==> src/rtl/shift_ctrl_pkg.sv <==
// Shared definitions for the shift-register arbiter: FSM encoding,
// shift direction codes and the default register width.
package shift_ctrl_pkg;

    localparam int DEFAULT_WIDTH = 4;

    // Shift direction as carried on reqN_dir
    localparam logic DIR_LEFT  = 1'b0;  // MSB leaves first
    localparam logic DIR_RIGHT = 1'b1;  // LSB leaves first

    typedef enum logic [2:0] {
        ST_IDLE  = 3'd0,
        ST_LOAD  = 3'd1,
        ST_SHIFT = 3'd2,
        ST_DRAIN = 3'd3,
        ST_RESP  = 3'd4
    } state_e;

endpackage

==> src/rtl/shift_reg_bidir.sv <==
// WIDTH-bit bidirectional shift register with parallel load and a
// registered serial output. Priority is load > left > right.
module shift_reg_bidir
    import shift_ctrl_pkg::*;
#(
    parameter int WIDTH = DEFAULT_WIDTH
) (
    input  logic             clk,
    input  logic             reset,
    input  logic             load,
    input  logic             left,
    input  logic             right,
    input  logic             shift_in,
    input  logic [WIDTH-1:0] data,
    output logic [WIDTH-1:0] q,
    output logic             shift_out
);

    logic [WIDTH-1:0] reg_q;
    logic             shift_out_q;

    // Register update; the bit that falls off the end is held in shift_out_q
    always_ff @(posedge clk or negedge reset) begin
        if (!reset) begin
            reg_q       <= '0;
            shift_out_q <= 1'b0;
        end else if (load) begin
            reg_q <= data;
        end else if (left) begin
            reg_q       <= {reg_q[WIDTH-2:0], shift_in};
            shift_out_q <= reg_q[WIDTH-1];
        end else if (right) begin
            reg_q       <= {shift_in, reg_q[WIDTH-1:1]};
            shift_out_q <= reg_q[0];
        end
    end

    assign q         = reg_q;
    assign shift_out = shift_out_q;

endmodule

==> src/rtl/shift_arb_ctrl.sv <==
// Round-robin arbiter and sequencer that owns a shared bidirectional
// shift register: load a requester's word, shift it out serially, and
// return the reassembled stream plus the final register contents.
module shift_arb_ctrl
    import shift_ctrl_pkg::*;
#(
    parameter int WIDTH = DEFAULT_WIDTH
) (
    input  logic             clk,
    input  logic             reset,
    input  logic             req0_valid,
    output logic             req0_ready,
    input  logic [WIDTH-1:0] req0_data,
    input  logic             req0_dir,
    input  logic             req0_fill,
    input  logic             req1_valid,
    output logic             req1_ready,
    input  logic [WIDTH-1:0] req1_data,
    input  logic             req1_dir,
    input  logic             req1_fill,
    output logic             rsp_valid,
    input  logic             rsp_ready,
    output logic             rsp_id,
    output logic [WIDTH-1:0] rsp_data,
    output logic [WIDTH-1:0] rsp_reg,
    output logic             busy
);

    localparam int CW = (WIDTH > 2) ? $clog2(WIDTH) : 1;
    localparam logic [CW-1:0] LAST_IDX = CW'(WIDTH - 1);

    state_e           state_q;
    logic             id_q;
    logic             dir_q;
    logic             fill_q;
    logic [WIDTH-1:0] data_q;
    logic [CW-1:0]    cnt_q;
    logic             last_q;
    logic [WIDTH-1:0] rsp_data_q;
    logic [WIDTH-1:0] rsp_reg_q;

    logic             grant_d;
    logic             accept_d;
    logic [CW-1:0]    cap_bit_d;
    logic [CW-1:0]    cap_pos_d;

    // Datapath controls, decoded from state so at most one is ever high
    logic             dp_load;
    logic             dp_left;
    logic             dp_right;
    logic [WIDTH-1:0] sr_q;
    logic             sr_out;

    // Round-robin grant: lone requester wins, ties go to the one not served last
    always_comb begin
        grant_d = 1'b0;
        if (req0_valid && req1_valid) begin
            grant_d = ~last_q;
        end else if (req1_valid) begin
            grant_d = 1'b1;
        end
    end

    // Ready is suppressed while reset is held even though state reads IDLE
    assign req0_ready = reset && (state_q == ST_IDLE) && req0_valid && !grant_d;
    assign req1_ready = reset && (state_q == ST_IDLE) && req1_valid &&  grant_d;
    assign accept_d   = req0_ready || req1_ready;

    // Where the bit arriving from the datapath lands in the reassembled word;
    // bit k arrives one cycle after the shift that produced it
    always_comb begin
        cap_bit_d = (state_q == ST_DRAIN) ? LAST_IDX : (cnt_q - 1'b1);
        cap_pos_d = (dir_q == DIR_LEFT) ? (LAST_IDX - cap_bit_d) : cap_bit_d;
    end

    // Sequencer: accept, load, shift WIDTH times, drain the last bit, respond
    always_ff @(posedge clk or negedge reset) begin
        if (!reset) begin
            state_q    <= ST_IDLE;
            id_q       <= 1'b0;
            dir_q      <= DIR_LEFT;
            fill_q     <= 1'b0;
            data_q     <= '0;
            cnt_q      <= '0;
            last_q     <= 1'b1;
            rsp_data_q <= '0;
            rsp_reg_q  <= '0;
        end else begin
            case (state_q)
                ST_IDLE: begin
                    if (accept_d) begin
                        id_q    <= grant_d;
                        dir_q   <= grant_d ? req1_dir  : req0_dir;
                        fill_q  <= grant_d ? req1_fill : req0_fill;
                        data_q  <= grant_d ? req1_data : req0_data;
                        state_q <= ST_LOAD;
                    end
                end
                ST_LOAD: begin
                    cnt_q   <= '0;
                    state_q <= ST_SHIFT;
                end
                ST_SHIFT: begin
                    if (cnt_q != '0) begin
                        rsp_data_q[cap_pos_d] <= sr_out;
                    end
                    if (cnt_q == LAST_IDX) begin
                        state_q <= ST_DRAIN;
                    end else begin
                        cnt_q <= cnt_q + 1'b1;
                    end
                end
                ST_DRAIN: begin
                    rsp_data_q[cap_pos_d] <= sr_out;
                    rsp_reg_q             <= sr_q;
                    state_q               <= ST_RESP;
                end
                ST_RESP: begin
                    if (rsp_ready) begin
                        last_q  <= id_q;
                        state_q <= ST_IDLE;
                    end
                end
                default: state_q <= ST_IDLE;
            endcase
        end
    end

    assign dp_load  = (state_q == ST_LOAD);
    assign dp_left  = (state_q == ST_SHIFT) && (dir_q == DIR_LEFT);
    assign dp_right = (state_q == ST_SHIFT) && (dir_q == DIR_RIGHT);

    shift_reg_bidir #(
        .WIDTH(WIDTH)
    ) u_sr (
        .clk      (clk),
        .reset    (reset),
        .load     (dp_load),
        .left     (dp_left),
        .right    (dp_right),
        .shift_in (fill_q),
        .data     (data_q),
        .q        (sr_q),
        .shift_out(sr_out)
    );

    assign rsp_valid = (state_q == ST_RESP);
    assign rsp_id    = id_q;
    assign rsp_data  = rsp_data_q;
    assign rsp_reg   = rsp_reg_q;
    assign busy      = (state_q != ST_IDLE);

endmodule

==> config.mk <==
export PLATFORM = asap7
export DESIGN_NAME = shift_arb_ctrl
export DESIGN_NICKNAME = d
export VERILOG_FILES = /design/src/rtl/shift_ctrl_pkg.sv /design/src/rtl/shift_reg_bidir.sv /design/src/rtl/shift_arb_ctrl.sv
export SDC_FILE = /design/constraint.sdc
export NUM_CORES = 1
export LEC_CHECK = 0
export BUFFER_PORTS_ARGS = -buffer_cell BUFx2_ASAP7_75t_R
export CAP_MARGIN = 20
export CORE_AREA = 1 1 9.4 9.6
export CORNER = TC
export CTS_CLUSTER_SIZE = 24
export DETAILED_ROUTE_END_ITERATION = 10
export DIE_AREA = 0 0 10.4 10.6
export HOLD_SLACK_MARGIN = 12.0
export MAX_ROUTING_LAYER = M5
export PLACE_DENSITY = 0.6
export SKIP_CTS_REPAIR_TIMING = 1
export SLEW_MARGIN = 20
export SYNTH_ARGS = -nofsm -noshare
export SYNTH_HDL_FRONTEND = slang
export SYNTH_SLANG_ARGS = --single-unit
==> constraint.sdc <==
# times in ps, capacitances in fF
create_clock -name clk -period 370 [get_ports clk]
set_input_delay 111 -clock clk [delete_from_list [all_inputs] [get_ports clk]]
set_output_delay 111 -clock clk [all_outputs]
set_load 0.5 [all_outputs]
After elaboration in Yosys (flattened, before gate mapping)
Cells that the tools add are included.
{ "totals": {"register_bits": 26, "wordCells": 76} }
{ "classes": {"n_addsub": 3, "magnitude_cmp": 2, "n_eq_ne": 10, "n_mux": 23, "bitwise_logic": 3, "reduce_logical": 24} }
{ "ops": {"columns": ["op", "n"], "rows": [
  ["4-bit 2-to-1 mux", 5],
  ["3-bit case mux with 5 select lines", 1],
  ["2-bit AND reduction", 5],
  ["1-bit logical AND", 9],
  ["3-bit 2-to-1 mux", 3],
  ["2-bit inequality test (second input constant)", 4],
  ["4-bit case mux with 2 select lines", 1],
  ["2-bit nonzero test", 4],
  ["1-bit 2-to-1 mux", 7],
  ["3-bit by 2-bit == test with 1-bit output (second input constant)", 2],
  ["2-bit 2-to-1 mux", 3],
  ["3-bit nonzero test", 2],
  ["4-bit bitwise mux", 1],
  ["2-bit case mux with 2 select lines", 1],
  ["3-bit by 1-bit == test with 1-bit output (second input constant)", 1],
  ["3-bit == test (second input constant)", 1],
  ["3-bit logical NOT", 1],
  ["2-bit by 3-bit < comparator with 1-bit output (second input constant)", 1],
  ["1-bit NOT", 3],
  ["3-bit AND reduction", 1],
  ["2-bit by 1-bit adder with 2-bit output (second input constant)", 1],
  ["1-bit demux with 2-bit select", 1],
  ["2-bit == test (second input constant)", 1],
  ["2-bit by 1-bit greater-or-equal comparator with 1-bit output (second input constant)", 1],
  ["5 further kinds", 5]
]} }

Logic depth before layout (Yosys ltp)
Gate-level depths: netlist of run 1.
{ "depth": {"word_depth": 11, "mapped_depth": 7, "depth_no_buf": 4} }

Cells and area by module
Synthesis of run 1 repeated with hierarchy kept, for this count alone.
{ "unflattened": {"hier_cells": 159, "hier_area_um2": 22.132} }
{ "by_module_without_submodules": {"columns": ["mod", "n_inst", "cells_each", "area_per_inst_um2"], "rows": [
  ["shift_arb_ctrl", 1, 122, 17.219],
  ["shift_reg_bidir", 1, 37, 4.913]
]} }

Worst setup path after synthesis of run 1
OpenSTA, ideal clock, no wires.
{ "synth_timing": {"path_type": "input to output", "from": "input port reset", "to": "output port req1_ready", "arrival_time_ps": 203.7, "slack_ps": 55.3, "cell_stages": 4, "n_path_buf": 2, "path_cell_list": "AND2x4 -> BUFx12f -> OA211x2 -> BUFx6f"} }
{ "synth_between": {"elab_chain_cells": 3} }
{ "synth_rtl": {"columns": ["item", "line_no", "text"], "rows": [
  ["from (decl)", "shift_arb_ctrl.sv:10", "input logic reset,"],
  ["1-bit logical AND (3 in series)", "shift_arb_ctrl.sv:66", "assign req1_ready = reset && (state_q == ST_IDLE) && req1_valid && grant_d;"],
  ["to (decl)", "shift_arb_ctrl.sv:17", "output logic req1_ready,"]
]} }
No other way between the ends.

Worst setup path in the final report of run 1
{ "layout_timing": {"from": "register state_q[2]", "to": "output port req1_ready"} }
{ "layout_between": {"elab_chain_cells": 4} }
{ "layout_rtl": {"columns": ["item", "line_no", "text"], "rows": [
  ["from (decl)", "shift_arb_ctrl.sv:32", "state_e state_q;"],
  ["from (signal assigned)", "shift_arb_ctrl.sv:79", "state_q <= ST_IDLE;"],
  ["from (signal assigned)", "shift_arb_ctrl.sv:96", "state_q <= ST_LOAD;"],
  ["from (signal assigned)", "shift_arb_ctrl.sv:101", "state_q <= ST_SHIFT;"],
  ["3-bit logical NOT", "shift_arb_ctrl.sv:66", null],
  ["1-bit logical AND (3 in series)", "shift_arb_ctrl.sv:66", null]
]} }
No other way between the ends.

==> flow_metrics.py, run 1 <==
metrics = {
    "final_layout": {
        "fillers": 395,
        "nets": 227,
        "drive_gt1_frac": 0.2740,
        "antenna_cells": 0,
        "regArea_um2": 9.856,
        "layout_commonest_cell": "BUFx2",
        "syn_to_final_growth_pct": 18.99,
        "multiInputGateArea_um2": 10.51,
        "final_cell_mix": "32 x BUFx2, 26 x DFFASRHQNx1, 26 x TIEHIx1, 22 x INVx1, 15 x NAND2x1",
    },
    "synthesis": {
        "syn_area_um2": 22.73,
        "ys_seq_area_frac": 0.4336,
        "syn_inst": 159,
        "ys_ff_latch": 26,
        "avgSynthCellArea_um2": 0.1430,
        "synth_cell_type_count": 28,
        "yosys_warnings": 1,
    },
    "critical_path": {
        "r2r-start": "dir_q",
        "r2r_setup_slack_ps": 95,
        "r2r_end": "rsp_data[2]",
        "path_cells": "AND3x2 -> AND2x4 -> OA211x2 -> BUFx2",
        "path_buf_inv": 1,
        "reg2reg_depth": 4,
        "crit_cells": 4,
        "crit_slowest_cell": "DFFASRHQNx1",
        "cp-end-kind": "primary output",
        "critPathTopFamily": "flip-flops",
        "critPathCapture": "req1_ready",
        "crit_fanout": 10,
        "critical_path_class": "reg -> out",
        "crit_start": "state_q[2]",
        "required_ps": 259,
        "cp.arrival_ps": 239,
        "crit_path_start_kind": "flop",
        "cp_slowest_stage_delay_ps": 69,
    },
    "die": {
        "die_h_um": 10.60,
        "die_x_um": 10.40,
        "design.core.area_um2": 70.06,
        "dieArea_um2": 110.2,
        "num_rows": 31,
        "io_pins": 30,
        "initial_core_util": 0.3245,
    },
    "detailed_routing": {
        "route.layer.m2.wl_um": 168,
        "dr_wl_m4_um": 20,
        "wl_m3_um": 186,
        "drt_iter0_drc": 33,
        "finalWirelength_um": 386,
        "num_vias": 1552,
        "wl_per_cell_um": 1.430,
        "drc": 0,
        "drt_pass1_iterations": 4,
        "post_drt_via_cell_ratio": 5.748,
        "ant_nets": 0,
    },
    "place": {
        "gp_congestion": 0.5448,
        "io_buffers": 29,
        "hpwl_um": 302.5,
    },
    "timing": {
        "setup_viol": 0,
        "finalCriticalPeriod_ps": 349.6,
        "hold_viol": 0,
        "max_slew_margin": 0.6411,
        "worstMarginPinSlew_ps": 114.9,
        "rsz0062_at_grt": "false",
        "finalCritPeriodShare": 0.9448,
        "fmax_mhz": 2861,
        "clock_skew_ps": 4.994,
        "finalSetupTns_ps": 0,
        "slew_violations": 0,
    },
    "power_and_ir_drop": {
        "total_power_mw": 0.4753,
        "ir_drop_uv": 3079,
        "p_per_area_nw_per_um2": 17570,
        "p_leak_nw": 16.59,
    },
    "clock_tree": {
        "cts.sinks": 26,
        "tritoncts": "built",
        "cts_made_buffers": 3,
        "cts_buffer_depth": 2,
        "clock_latency_ps": 49,
        "cts_root_buffer": "BUFx2",
        "cts_max_level": 1,
        "clk_pin_slew_ps": 42,
    },
    "worst_hold_path": {
        "worstHoldPathType": "reg -> reg",
    },
    "grt": {
        "grt_use_total": 0.05916,
        "grt_start_max_net_pins": 28,
        "grt_pass1_vias": 1467,
        "grt_pass1_wl_um": 662,
        "gr-total-overflow": 0,
    },
    "outcome": {
        "status": "complete, no violations",
    },
    "run": {
        "drv_cap": 0,
    },
}
cell families (layout without fill, tap and decap cells):
logic type / Yosys count / in the layout / share of synthesized area
and+or+nand+nor: 40 / 40 / 0.1610
other: 1 / 26 / 0.001924
AOI/OAI and AO/OA: 57 / 57 / 0.3015
buffers and inverters: 35 / 59 / 0.1020
DFF: 26 / 26 / 0.4336
area by class of cell:
class                   count  share of cell area
multi-input cells          97              0.3887
well taps                  62             0.06685
repair buffers             34             0.09434
inverters                  22             0.03558
clock buffers               3            0.008086
tie cells                  26             0.04205
flip-flops and latches     26              0.3644
how the worst min path moves through the flow:
stage           startpoint     endpoint  slack [ps]  cells past startpoint
3_5_place_dp     data_q[0]    data_q[0]          58                      1
4_1_cts          data_q[0]    data_q[0]          56                      1
5_1_grt        rsp_data[3]  rsp_data[3]          57                      1
2_1_floorplan    data_q[0]    data_q[0]          55                      1
3_3_place_gp     data_q[0]    data_q[0]          57                      1
6_report       rsp_data[3]  rsp_data[3]          55                      1
report_power, final:
group          switching (mW)  internal, mW
clock                  0.0231       0.00853
combinational           0.131         0.122
sequential             0.0457         0.146
total                   0.200         0.276
Yosys cell counts:
| cell type | number | area [um^2] |
|---|---|---|
| OAI22x1 | 8 | 1.166 |
| OAI21x1 | 6 | 0.6998 |
| OR4x1 | 5 | 0.5103 |
| AO32x1 | 2 | 0.2333 |
| INVx1 | 22 | 0.9623 |
| BUFx6f | 3 | 0.4374 |
| AO21x2 | 1 | 0.1021 |
| AOI211x1 | 4 | 0.6998 |
| OR3x1 | 4 | 0.3499 |
| AOI22x1 | 6 | 0.8748 |
| BUFx2 | 9 | 0.6561 |
| BUFx12f | 1 | 0.2624 |
| AND4x1 | 1 | 0.1021 |
| OA21x2 | 6 | 0.6124 |
| AO21x1 | 13 | 1.137 |
| AND3x2 | 1 | 0.1021 |
| OA33x2 | 1 | 0.1458 |
| AND3x1 | 4 | 0.3499 |
| OA211x2 | 4 | 0.4666 |
| DFFASRHQNx1 | 26 | 9.856 |
| OR2x2 | 1 | 0.08748 |
| AND2x4 | 1 | 0.1458 |
| AOI21x1 | 5 | 0.5832 |
| AND2x2 | 5 | 0.4374 |
| NAND2x1 | 15 | 1.312 |
| TIEHIx1 | 1 | 0.04374 |
| NOR2x1 | 3 | 0.2624 |
| AO22x1 | 1 | 0.1312 |
per-stage QoR:
stage / util / std cells / cell area (um^2) / hold WS [ps] / worst slack (ps)
floorplan: - / 184 / 23.82 / 54.82 / 55.28
global placement: 0.3829 / 267 / 26.83 / 56.96 / 36.64
detailed placement: 0.3829 / 267 / 26.83 / 57.74 / 36.37
CTS: 0.3861 / 270 / 27.05 / 55.78 / 18.08
global route: 0.3861 / 270 / 27.05 / 57.25 / 11.52
finish: 0.3861 / 270 / 27.05 / 54.97 / 20.43
metal layers:
layer  GRT usage  part of all wire  vias up
M1             -                 -      621
M2        0.1078              0.44      867
M3       0.08902              0.48       55
M4       0.01524             0.052        9
M5      0.008853             0.028        0
M6             -                 0        0
M7             -                 0        -
Power figures use the tool's default switching activity.
==> run 2: changes to the inputs <==
CORE_AREA = 1 1 8.2 11.2   (was 1 1 9.4 9.6)
CTS_CLUSTER_DIAMETER = 20   (was not set)
DIE_AREA = 0 0 9.2 12.2   (was 0 0 10.4 10.6)
PLACE_DENSITY = 0.59   (was 0.6)
==> run 2 against run 1 <==
Effect of this change:
- die area up 1.8%
- non-clock buffer count up 1
- flip-flop and latch count unchanged
- global-route usage increased by 0.22 points
- highest routed layer unchanged
- via count decreased by 1.4%
- sequential share of layout area shrank 0.67 points
- worst setup slack got worse by 7.1 ps
- critical path depth unchanged
- wire length grew 3.4%
- worst hold slack worse by 0.25 ps
==> flow_metrics.py, run 2 (same netlist as run 1, synthesis figures left out) <==
metrics = {
    "final_layout": {
        "layout_commonest_cell": "BUFx2",
        "final_cell_mix": "32 x BUFx2, 26 x DFFASRHQNx1, 26 x TIEHIx1, 22 x INVx1, 15 x NAND2x1",
        "regArea_um2": 9.856,
        "nets": 228,
        "fin_cells": 284,
        "multiInputGateArea_um2": 10.51,
        "antenna_cells": 0,
        "fin_util": 0.3870,
        "drive_gt1_frac": 0.2810,
        "fillers": 391,
        "syn_to_final_growth_pct": 21.23,
        "final_area_um2": 27.56,
    },
    "outcome": {
        "status": "complete, no violations",
    },
    "die": {
        "initial_core_util": 0.3192,
        "io_pins": 30,
        "die_x_um": 9.200,
        "design.core.area_um2": 71.21,
        "dieArea_um2": 112.2,
        "num_rows": 37,
        "die_h_um": 12.20,
    },
    "clock_tree": {
        "cts_made_buffers": 3,
        "cts_max_level": 1,
        "cts_buffer_depth": 2,
        "clk_pin_slew_ps": 49,
        "cts_root_buffer": "BUFx2",
        "clock_latency_ps": 54,
        "tritoncts": "built",
        "cts.sinks": 26,
    },
    "place": {
        "dp.cells": 280,
        "io_buffers": 29,
        "hpwl_um": 308.2,
        "post-place-ws_ps": 36.55,
        "place_area_um2": 27.26,
        "gp_congestion": 0.4886,
    },
    "detailed_routing": {
        "wl_per_cell_um": 1.405,
        "drc": 0,
        "finalWirelength_um": 399,
        "num_vias": 1530,
        "ant_nets": 0,
        "drt_pass1_iterations": 2,
        "post_drt_via_cell_ratio": 5.387,
        "drt_iter0_drc": 33,
    },
    "critical_path": {
        "crit_slowest_cell": "DFFASRHQNx1",
        "path_cells": "AND3x2 -> AND2x4 -> OA211x2 -> BUFx2",
        "cp_slowest_stage_delay_ps": 71,
        "critical_path_class": "reg -> out",
        "cp-end-kind": "primary output",
        "crit_path_start_kind": "flop",
        "required_ps": 259,
        "r2r_setup_slack_ps": 108,
        "cp.arrival_ps": 246,
        "crit_fanout": 10,
    },
    "power_and_ir_drop": {
        "p_per_area_nw_per_um2": 17450,
        "ir_drop_uv": 3097,
        "p_leak_nw": 16.79,
        "total_power_mw": 0.4810,
    },
    "grt": {
        "gr-total-overflow": 0,
        "grt_pass1_vias": 1528,
        "grt_use_total": 0.06140,
        "grt_pass1_wl_um": 685,
        "grt_start_max_net_pins": 28,
    },
    "timing": {
        "hold_viol": 0,
        "setup_viol": 0,
        "finalCriticalPeriod_ps": 356.7,
        "finalSetupTns_ps": 0,
        "worstMarginPinSlew_ps": 81.50,
        "finalWorstSetupSlack_ps": 13.31,
        "whs_ps": 54.72,
        "max_slew_margin": 0.7453,
        "clock_skew_ps": 7.059,
        "fmax_mhz": 2804,
        "finalCritPeriodShare": 0.9640,
        "rsz0062_at_grt": "false",
        "slew_violations": 0,
    },
    "worst_hold_path": {
        "worstHoldPathType": "reg -> reg",
    },
    "run": {
        "drv_cap": 0,
    },
}
[run 2: cell count changes in the layout (fill, tap and decap cells not counted), sizes merged]
cell,delta
BUF,+1
INV,+1
[run 2: routing by layer]
layer  track usage  vias up  wire length (um)
M7               -        -                 0
M6               -        0                 0
M5         0.02465        0                20
M4        0.007882       15                15
M3         0.09923       55               207
M2         0.09739      836               156
M1               -      624                 -
[run 2: final timing paths]
kind / end / cells after the start / startpoint
setup reg to reg: rsp_reg[1] / 4 / state_q[0]
hold reg to reg: rsp_data[3] / 1 / rsp_data[3]
setup / recovery: req1_ready / 4 / state_q[2]
min in group asynchronous: data_q[2] / 2 / reset
max in group asynchronous: last_q / 2 / reset
hold / removal: rsp_data[3] / 1 / rsp_data[3]
[run 2: where the power goes]
part	internal (mW)	total [mW]	switching, mW
Clock	0.00964	0.0364	0.0268
Combinational	0.123	0.259	0.136
Sequential	0.145	0.185	0.0396
[run 2: cell type report]
type / count / share of cell area
Timing Repair Buffer: 35 / 0.09577
Sequential cell: 26 / 0.3577
Clock buffer: 3 / 0.007937
Inverter: 22 / 0.03492
Tie cell: 26 / 0.04127
Tap cell: 74 / 0.07831
Multi-Input combinational cell: 97 / 0.3815
Clock inverter: 1 / 0.002646
[run 2: critical path: cells and delay by family (launching register included)]
kind	cells	cell delay (ps)
buf+inv	1	20
simple gates	2	55
flops	1	71
compound gates	1	43
==> run 3: changes to the inputs <==
PLACE_DENSITY = 0.53   (was 0.59)
TNS_END_PERCENT = 20   (was not set)
==> run 3 against run 2 <==
Effect of this change:
- via count shrank 1.2%
- worst hold slack gained 0.050 ps
- wire length grew 0.75%
- total power grew 0.28%
- largest cell class unchanged
- global-route usage shrank 0.20 points
==> flow_metrics.py, run 3 (same netlist as run 1, synthesis figures left out) <==
metrics = {
    "outcome": {
        "status": "complete, no violations",
    },
    "grt": {
        "grt_pass1_wl_um": 660,
        "grt_start_max_net_pins": 28,
        "grt_use_total": 0.05936,
        "gr-total-overflow": 0,
        "grt_pass1_vias": 1463,
    },
    "worst_hold_path": {
        "hp-start": "rsp_data[3]",
        "hold_depth": 1,
        "hold-path-endpoint": "rsp_data[3]",
        "worstHoldPathType": "reg -> reg",
    },
    "critical_path": {
        "critPathTopFamily": "flip-flops",
        "required_ps": 259,
        "reg2reg_depth": 4,
        "cp-end-kind": "primary output",
        "crit_path_start_kind": "flop",
        "r2r_end": "rsp_reg[0]",
        "crit_slowest_cell": "DFFASRHQNx1",
        "critical_path_class": "reg -> out",
        "path_buf_inv": 1,
        "cp.arrival_ps": 236,
        "cp_slowest_stage_delay_ps": 76,
        "path_cells": "AND3x2 -> AND2x4 -> OA211x2 -> BUFx2",
        "crit_fanout": 4,
        "r2r_setup_slack_ps": 110,
        "r2r-start": "state_q[0]",
    },
    "power_and_ir_drop": {
        "p_per_area_nw_per_um2": 17450,
        "ir_drop_uv": 3556,
        "total_power_mw": 0.4824,
        "p_leak_nw": 16.91,
    },
    "final_layout": {
        "fin_util": 0.3882,
        "drive_gt1_frac": 0.2844,
        "layout_commonest_cell": "BUFx2",
        "antenna_cells": 0,
        "final_cell_mix": "32 x BUFx2, 26 x DFFASRHQNx1, 26 x TIEHIx1, 22 x INVx1, 15 x NAND2x1",
        "syn_to_final_growth_pct": 21.62,
        "nets": 229,
        "final_area_um2": 27.64,
    },
    "timing": {
        "fmax_mhz": 2880,
        "finalCritPeriodShare": 0.9385,
        "setup_viol": 0,
        "worstMarginPinSlew_ps": 81.31,
        "rsz0062_at_grt": "false",
        "finalSetupTns_ps": 0,
        "clock_skew_ps": 6.566,
        "max_slew_margin": 0.7459,
        "slew_violations": 0,
        "finalCriticalPeriod_ps": 347.2,
        "whs_ps": 54.77,
        "hold_viol": 0,
    },
    "clock_tree": {
        "tritoncts": "built",
        "clock_latency_ps": 53,
        "cts.sinks": 26,
        "cts_buffer_depth": 2,
        "cts_root_buffer": "BUFx2",
        "clk_pin_slew_ps": 47,
        "cts_max_level": 1,
        "cts_made_buffers": 3,
    },
    "die": {
        "io_pins": 30,
        "die_h_um": 12.20,
        "num_rows": 37,
        "dieArea_um2": 112.2,
        "initial_core_util": 0.3192,
        "die_x_um": 9.200,
        "design.core.area_um2": 71.21,
    },
    "place": {
        "place_area_um2": 27.35,
        "gp_congestion": 0.4850,
        "io_buffers": 29,
        "hpwl_um": 323.3,
    },
    "detailed_routing": {
        "finalWirelength_um": 402,
        "ant_nets": 0,
        "num_vias": 1511,
        "dr_wl_m4_um": 20,
        "drt_iter0_drc": 21,
        "drc": 0,
        "wl_per_cell_um": 1.411,
        "wl_m3_um": 215,
        "route.layer.m2.wl_um": 152,
        "post_drt_via_cell_ratio": 5.302,
        "drt_pass1_iterations": 4,
    },
    "run": {
        "drv_cap": 0,
    },
}
-- run 3: cell count changes in the layout (fill, tap and decap cells not counted), sizes merged --
cell,before,now
BUF,38,39
-- run 3: final cells by class --
| type | count | area [um^2] |
|---|---|---|
| Clock buffer | 3 | 0.2187 |
| Timing Repair Buffer | 36 | 2.726 |
| Sequential cell | 26 | 9.856 |
| Tap cell | 74 | 2.158 |
| Tie cell | 26 | 1.137 |
| Fill cell | 379 | 43.57 |
| Inverter | 22 | 0.9623 |
| Clock inverter | 1 | 0.07290 |
| Multi-Input combinational cell | 97 | 10.51 |
-- run 3: through the flow --
step / instances / setup WS, ps
after global placement: 281 / 47.17
after detailed placement: 281 / 46.44
final: 285 / 22.75
after global routing: 285 / 11.92
after floorplan: 184 / 55.28
after CTS: 285 / 19.27
-- run 3: how the worst max path moves through the flow --
stage                     startpoint    endpoint  slack [ps]  depth (start not counted)
after detailed placement       reset  req1_ready          46                          4
after global placement         reset  req1_ready          47                          4
after CTS                 state_q[2]  req1_ready          19                          4
after floorplan                reset  req1_ready          55                          4
final                     state_q[2]  req1_ready          23                          4
after global routing      state_q[2]  req1_ready          12                          4
-- run 3: power by group --
part	switching, mW	internal (mW)
logic	0.136	0.125
registers	0.0403	0.146
clock network	0.0260	0.00963
total	0.202	0.280
-- run 3: routing by layer --
metal | up-vias | GRT usage | part of all wire
M4 | 14 | 0.01003 | 0.050
M7 | - | - | 0
M5 | 0 | 0.01755 | 0.035
M1 | 626 | - | -
M2 | 815 | 0.08966 | 0.38
M3 | 56 | 0.1025 | 0.53
M6 | 0 | - | 0
